**src/rtl/regfile_wb_arbiter.sv**
```systemverilog
// Arbitrates the single regfile write port between exception status, queued loads and ALU results.
// Optional pending-write compare enabled by defining WB_PENDING_CHECK_EN.
module regfile_wb_arbiter #(
  parameter int unsigned LQ_DEPTH     = 2,
  parameter int unsigned STARVE_LIMIT = 3
) (
  input  logic        clock,
  input  logic        reset_n,
  input  logic        exc_valid,
  input  logic [31:0] exc_data,
  input  logic        ld_valid,
  input  logic [4:0]  ld_reg,
  input  logic [31:0] ld_data,
  output logic        ld_ready,
  input  logic        alu_valid,
  input  logic [4:0]  alu_reg,
  input  logic [31:0] alu_data,
  output logic        alu_ready,
  input  logic [4:0]  rd_addr_a,
  input  logic [4:0]  rd_addr_b,
  output logic        pend_hit_a,
  output logic        pend_hit_b,
  output logic        ctrl_writeEnable,
  output logic [4:0]  ctrl_writeReg,
  output logic [31:0] data_writeReg
);

  localparam int unsigned PTR_W  = (LQ_DEPTH > 1) ? $clog2(LQ_DEPTH) : 1;
  localparam int unsigned CNT_W  = PTR_W + 1;
  localparam int unsigned AGE_W  = (STARVE_LIMIT > 0) ? $clog2(STARVE_LIMIT + 1) : 1;
  localparam int unsigned REG_W  = 5;
  localparam int unsigned DATA_W = 32;
  localparam logic [REG_W-1:0] EXC_REG = 5'd30;

  logic [REG_W-1:0]  lq_reg  [LQ_DEPTH];
  logic [DATA_W-1:0] lq_data [LQ_DEPTH];
  logic [PTR_W-1:0]  wr_ptr;
  logic [PTR_W-1:0]  rd_ptr;
  logic [CNT_W-1:0]  lq_count;
  logic [AGE_W-1:0]  age;

  logic              lq_empty;
  logic              lq_full;
  logic              alu_starved;
  logic              lq_push;
  logic              sel_exc;
  logic              sel_alu;
  logic              sel_ld;
  logic              grant_any;
  logic [REG_W-1:0]  grant_reg;
  logic [DATA_W-1:0] grant_data;

  assign lq_empty    = (lq_count == '0);
  assign lq_full     = (lq_count == CNT_W'(LQ_DEPTH));
  assign alu_starved = (age == AGE_W'(STARVE_LIMIT));
  assign lq_push     = ld_valid && !lq_full;
  assign ld_ready    = !lq_full;
  assign alu_ready   = reset_n && sel_alu;

  // Fixed priority: exception, starved ALU, load head, ALU.
  always_comb begin
    sel_exc    = 1'b0;
    sel_alu    = 1'b0;
    sel_ld     = 1'b0;
    grant_any  = 1'b0;
    grant_reg  = '0;
    grant_data = '0;
    if (exc_valid) begin
      sel_exc    = 1'b1;
      grant_any  = 1'b1;
      grant_reg  = EXC_REG;
      grant_data = exc_data;
    end else if (alu_valid && alu_starved) begin
      sel_alu    = 1'b1;
      grant_any  = 1'b1;
      grant_reg  = alu_reg;
      grant_data = alu_data;
    end else if (!lq_empty) begin
      sel_ld     = 1'b1;
      grant_any  = 1'b1;
      grant_reg  = lq_reg[rd_ptr];
      grant_data = lq_data[rd_ptr];
    end else if (alu_valid) begin
      sel_alu    = 1'b1;
      grant_any  = 1'b1;
      grant_reg  = alu_reg;
      grant_data = alu_data;
    end
  end

  // r0 grants are consumed but never raise the write enable.
  always_ff @(posedge clock) begin
    if (!reset_n) begin
      ctrl_writeEnable <= 1'b0;
      ctrl_writeReg    <= '0;
      data_writeReg    <= '0;
    end else begin
      ctrl_writeEnable <= grant_any && (grant_reg != '0);
      if (grant_any) begin
        ctrl_writeReg <= grant_reg;
        data_writeReg <= grant_data;
      end
    end
  end

  always_ff @(posedge clock) begin
    if (!reset_n) begin
      wr_ptr   <= '0;
      rd_ptr   <= '0;
      lq_count <= '0;
    end else begin
      if (lq_push) begin
        wr_ptr <= wr_ptr + PTR_W'(1);
      end
      if (sel_ld) begin
        rd_ptr <= rd_ptr + PTR_W'(1);
      end
      case ({lq_push, sel_ld})
        2'b10:   lq_count <= lq_count + CNT_W'(1);
        2'b01:   lq_count <= lq_count - CNT_W'(1);
        default: lq_count <= lq_count;
      endcase
    end
  end

  always_ff @(posedge clock) begin
    if (lq_push) begin
      lq_reg[wr_ptr]  <= ld_reg;
      lq_data[wr_ptr] <= ld_data;
    end
  end

  // Counts consecutive denied ALU cycles; any idle or granted cycle clears it.
  always_ff @(posedge clock) begin
    if (!reset_n) begin
      age <= '0;
    end else if (!alu_valid || sel_alu) begin
      age <= '0;
    end else if (!alu_starved) begin
      age <= age + AGE_W'(1);
    end
  end

`ifdef WB_PENDING_CHECK_EN
  logic hit_a;
  logic hit_b;

  // Match against live queue entries and the write currently on the port.
  always_comb begin
    hit_a = 1'b0;
    hit_b = 1'b0;
    for (int k = 0; k < int'(LQ_DEPTH); k++) begin
      if (CNT_W'(k) < lq_count) begin
        if (lq_reg[rd_ptr + PTR_W'(k)] == rd_addr_a) hit_a = 1'b1;
        if (lq_reg[rd_ptr + PTR_W'(k)] == rd_addr_b) hit_b = 1'b1;
      end
    end
    if (ctrl_writeEnable && (ctrl_writeReg == rd_addr_a)) hit_a = 1'b1;
    if (ctrl_writeEnable && (ctrl_writeReg == rd_addr_b)) hit_b = 1'b1;
  end

  assign pend_hit_a = reset_n && (rd_addr_a != '0) && hit_a;
  assign pend_hit_b = reset_n && (rd_addr_b != '0) && hit_b;
`else
  logic unused_rd_addr;

  assign unused_rd_addr = ^{rd_addr_a, rd_addr_b};
  assign pend_hit_a     = 1'b0;
  assign pend_hit_b     = 1'b0;
`endif

endmodule

```
**config.mk**
```make
export PLATFORM = asap7
export DESIGN_NAME = regfile_wb_arbiter
export DESIGN_NICKNAME = d
export VERILOG_FILES = /design/src/rtl/regfile_wb_arbiter.sv
export SDC_FILE = /design/constraint.sdc
export NUM_CORES = 1
export LEC_CHECK = 0
export ABC_CLOCK_PERIOD_IN_PS = 205
export BUFFER_PORTS_ARGS = -buffer_cell BUFx2_ASAP7_75t_R
export CORE_MARGIN = 0.5
export CORE_UTILIZATION = 50
export CORNER = BC
export DETAILED_ROUTE_END_ITERATION = 10
export HOLD_SLACK_MARGIN = 8.0
export PLACE_DENSITY = 0.77
export RECOVER_POWER = 50
export SYNTH_ARGS = -nofsm -noshare
export SYNTH_HDL_FRONTEND = slang
export SYNTH_SLANG_ARGS = --single-unit
```
**constraint.sdc**
```tcl
# times in ps, capacitances in fF
create_clock -name clock -period 205 [get_ports clock]
set_input_delay 41 -clock clock [delete_from_list [all_inputs] [get_ports clock]]
set_output_delay 41 -clock clock [all_outputs]
set_load 2 [all_outputs]
```
Word-level counts from Yosys, hierarchy flattened
Memories as Yosys holds them, arrays and structs flattened. A register that Yosys moved wholly into a read port is not among the register bits. Cells that the tools add are included.

Equality and inequality tests: 4. Bitwise logic cells: 1. Mux-type cells: 25. $add $sub $neg: 5. Reductions and logical operators: 11.

Operator list (count): $mux W32 (4); $mux W5 (4); $mux W1 (16); $eq A2 B2 Y1 const B (3); $reduce_bool A5 Y1 (1); $add A2 B1 Y2 const B (2); $logic_and A1 B1 Y1 (4); $pmux W2 S2 (1); $add A1 B1 Y1 const B (2); $eq A2 B1 Y1 const B (1); $logic_not A1 Y1 (2); $logic_not A2 Y1 (1); $reduce_bool A2 Y1 (1); $reduce_or A2 Y1 (1); $sub A2 B1 Y2 const B (1); $logic_or A1 B1 Y1 (1); $not A1 Y1 (1).

Logic and storage cells: 55. RAM bits: 74. Bits in registers: 44. Memories: 2. Bits of input ports: 121.

Memories: lq_data (words 2, bits a word 32, read ports 1, clocked after Yosys merged registers in 1, wr ports 1, line 36) `logic [DATA_W-1:0] lq_data [LQ_DEPTH];`; lq_reg (words 2, bits a word 5, read ports 1, clocked after Yosys merged registers in 1, wr ports 1, line 35) `logic [REG_W-1:0] lq_reg [LQ_DEPTH];`.

Longest topological paths before layout
Depth in word-level cells: 6. Depth in mapped cells: 7. Mapped depth without buffers: 5.

Worst setup path before layout
Ideal clock, no wire load.

Path type: input -> output. From: input exc_valid. To: output alu_ready. Stages: 4. Path buffers: 1. Slack: 20.0 ps. Data arrival time: 144.0 ps. Cells stage by stage: INVx1 OA211x2 BUFx2 AND2x2.

Longest elaborated chain between the ends: 2.

Ends and longest elaborated chain: start, declared (line 9) `input logic exc_valid,`; $mux W1 (line 68) `if (exc_valid) begin`; $logic_and A1 B1 Y1 (line 58) `assign alu_ready = reset_n && sel_alu;`; end, declared (line 18) `output logic alu_ready,`.

No other way between the ends.

Worst setup path after layout
From: register age[1]. To: output alu_ready.

Longest elaborated chain between the ends: 5.

Ends and longest elaborated chain: start, declared (line 40) `logic [AGE_W-1:0] age;`; start signal, assigned (line 140) `age <= age + AGE_W'(1);`; $eq A2 B2 Y1 (line 55) `assign alu_starved = (age == AGE_W'(STARVE_LIMIT));`; $logic_and A1 B1 Y1 (line 73) `end else if (alu_valid && alu_starved) begin`; $mux W1 (line 73); $mux W1 (line 68); $logic_and A1 B1 Y1 (line 58).

No other way between the ends.

==> Flow_metrics.wiki <==
{| class="wikitable"
! Metric !! Value
|-
| Number of clock sinks seen by CTS || 119
|-
| Post-route worst setup slack || -18.18 ps
|-
| Worst min-delay path class || in2reg
|-
| Count of buffers inserted at the top-level ports || 150
|-
| Overflow after GRT || 0
|-
| Slew Viols, Final || 0
|-
| Growth of design area from synthesis to finish || 34.65%
|-
| Fraction of layout cells with a size suffix above 1 || 0.4788
|-
| CTS clk-pin slew, worst paths || 11 ps
|-
| Number of global-route vias before repair || 6,371
|-
| Die Outline Area || 187.6 um^2
|-
| Reg2reg path depth || 8
|-
| Number of buffers inserted during clock tree synthesis || 17
|-
| Max-slew headroom at the worst pin || 0.7087
|-
| Clock Latency Late Sink || 61 ps
|-
| Final weighted congestion in routability-driven placement || 0.5777
|-
| Horiz. Die Dim || 13.70 um
|-
| Std cell rows || 46
|-
| Highest attainable clock frequency || 4481 MHz
|-
| H-tree depth || 4
|-
| Average cell area after synthesis || 0.1266 um^2
|-
| Cell Count Post-Placement || 855
|-
| Total number of nets in the final design || 1,027
|-
| Remaining DRCs || 0
|-
| Sum of M3 wire segment lengths after detailed routing || 819 um
|-
| Arrival time worst endpoint || 182 ps
|-
| Post-synthesis cell count || between 600 and 700
|-
| Worst slew pin tran || 93.23 ps
|-
| Max rail drop VDD || about 0.01 V
|-
| Pin count of the biggest net entering global routing || 44
|-
| Crit path kind || reg2out
|-
| Core area || 156.9 um^2
|-
| Number of distinct library cells after synthesis || 29
|-
| End of the worst register-to-register path || data_writeReg[26]$_SDFFE_PN0P_
|-
| Die outline height || 13.70 um
|-
| Crit start category || flip-flop
|-
| Worst hold path startpoint || alu_reg[1]
|-
| Number of setup violations in the final report || 23
|-
| Iteration-0 DRC Markers || 122
|-
| Leakage power || 66.73 nW
|-
| WL M2 || 674 um
|-
| Cell area after synthesis || 80.63 um^2
|-
| Worst Hold End || ctrl_writeReg[1]$_SDFFE_PN0P_
|-
| Violated checks || setup timing
|-
| Flop-to-flop setup slack || -10 ps
|-
| Worst Path Max Fanout || 2
|-
| Tcrit/Tclk final || 1.089
|-
| Final hold violation count || 0
|-
| Clock tree from TritonCTS || built
|-
| Number of top-level pins || 163
|-
| Final critical-path required period || 223.2 ps
|-
| Total number of vias || ~6,700
|-
| Cell taking the most area after synthesis || DFFHQNx1
|-
| Antenna fix cells || 0
|-
| Wire length on M4 || between 150 and 200 um
|-
| Detail Route Antenna Nets || 0
|-
| Leading cell types in the layout, fill and taps excluded || BUFx2, DFFHQNx1, AO21x1
|-
| Global-route wire length before repair || 2.855 mm
|-
| Area fraction of the dominant cell type after synthesis || 0.4304
|-
| Final non-filler cell total || 1,011
|-
| Clock tree root buffer cell || BUFx4
|-
| Routed wire length per instance || roughly 1.8 um
|-
| GRT Util Overall || 0.1163
|-
| Detailed Route WL || 1.787 mm
|-
| Multi-input gate area in the final layout || 38.91 um^2
|-
| Run status || finished with violations
|-
| Routed vias/inst || 6.627
|-
| Worst hold stages || 3
|-
| Worst slack after detailed placement || 2.737 ps
|-
| #FFs+latches synth || 119
|-
| Total of warnings raised by yosys || 1
|-
| Fillcell total || 762
|-
| Post-Route Utilization || 0.6918
|-
| Number of buffers between clock root and the deepest sink || 2
|-
| Number of iterations in the first detailed-routing pass || 4
|-
| Estimated wirelength of the detail-placed design || 1.212 mm
|-
| Initial standard-cell utilization of the core || 0.5137
|-
| Sequential standard cell area || 34.70 um^2
|-
| Worst R2R Start || age[1]$_SDFFE_PP0N_
|-
| Top cells by area, synth || DFFHQNx1, AO21x1, NOR2x1, OA211x2, OA21x2
|-
| Seq/Total Area, Yosys || 0.4304
|-
| Power per cell area || slightly below 40,000 nW/um^2
|-
| Worst endpoint required time || between 150 and 200 ps
|-
| Max reg flops || 64
|-
| Clock Skews || around 3.4 ps
|-
| Critical path endpoint category || primary output
|-
| Max Cap Violations || 0
|-
| Commonest non-fill, non-tap cell in the layout || BUFx2
|-
| Post-layout power || 4.273 mW
|-
| RSZ-0062 raised after global routing || true
|}
## critical path: stages (launching register included)
cell,delay [ps]
DFFHQNx1,41
NOR2x1,14
BUFx3,16
OA211x2,23
AND2x2,15
BUFx3,13
## worst max path at each step
stage / endpoint / start / cells after the start
final: alu_ready / age[1]$_SDFFE_PP0N_ / 5
after global routing: alu_ready / age[1]$_SDFFE_PP0N_ / 5
after CTS: alu_ready / age[0]$_SDFFE_PP0N_ / 5
after detailed placement: data_writeReg[28]$_SDFFE_PN0P_ / alu_valid / 5
after global placement: data_writeReg[29]$_SDFFE_PN0P_ / alu_valid / 5
after floorplan: alu_ready / exc_valid / 4
## cells in the mapped netlist
cell type	number
DFFHQNx1	119
AO21x1	107
INVx1	68
NOR2x1	63
OA21x2	49
NAND2x1	48
OA211x2	44
BUFx2	33
OR3x1	23
AND3x1	20
AO32x1	11
BUFx3	11
AND2x2	5
AOI211x1	5
AOI221x1	4
OAI21x1	4
OR2x2	4
AND2x4	3
BUFx4f	3
XNOR2x2	3
AOI21x1	2
AND5x1	1
AOI22x1	1
BUFx6f	1
INVx2	1
INVx3	1
NAND2x2	1
NOR3x1	1
TIELOx1	1
## layer usage
layer	vias up	global-route usage	share of wire
M4	125	0.04021	0.11
M7	-	0	0
M5	3	0.05083	0.053
M2	3441	0.2699	0.38
M6	0	0	0
M3	438	0.2112	0.46
M1	2693	-	-
## cells by family (layout without fill, tap and decap cells)
logic type / Yosys count / after routing / synth area share
AOI/OAI and AO/OA: 227 / 227 / 0.2892
xor gates and xnor gates: 3 / 3 / 0.005967
buffers and inverters: 118 / 399 / 0.08644
DFF: 119 / 119 / 0.4304
other: 1 / 2 / 0.0005425
and+or+nand+nor: 169 / 169 / 0.1875
## layout make-up
type	count	area share
multi-input combinational	399	0.3584
sequential	119	0.3196
timing repair buffer	297	0.2067
clock buffer	28	0.05788
inverter	70	0.02861
tap	92	0.02471
clock inverter	4	0.003223
tie	2	0.0008058
## power breakdown
part	switching, mW	internal, mW
clock network	0.387	0.875
logic	0.683	0.773
registers	0.186	1.37
## metrics by stage
stage	TNS (ps)	hold slack [ps]	area, um^2
after detailed placement	0	44.55	92.73
after global placement	0	44.56	92.73
after global routing	-295.2	8.167	108.6
final	-168.5	10.53	108.6
after floorplan	0	43.65	80.67
after CTS	-21.13	8.120	108.0
## repair_timing
action / 4_1_cts / 5_1_grt
cloned: 0 / 0
hold endpoints to repair: 113 / 4
setup buffers: 4 / 2
endpoints found under the setup margin: 1 / 16
hold buffers: 114 / 4
pin swaps: 2 / 3
gates resized for setup: 1 / 2
Power figures use the tool's default switching activity.
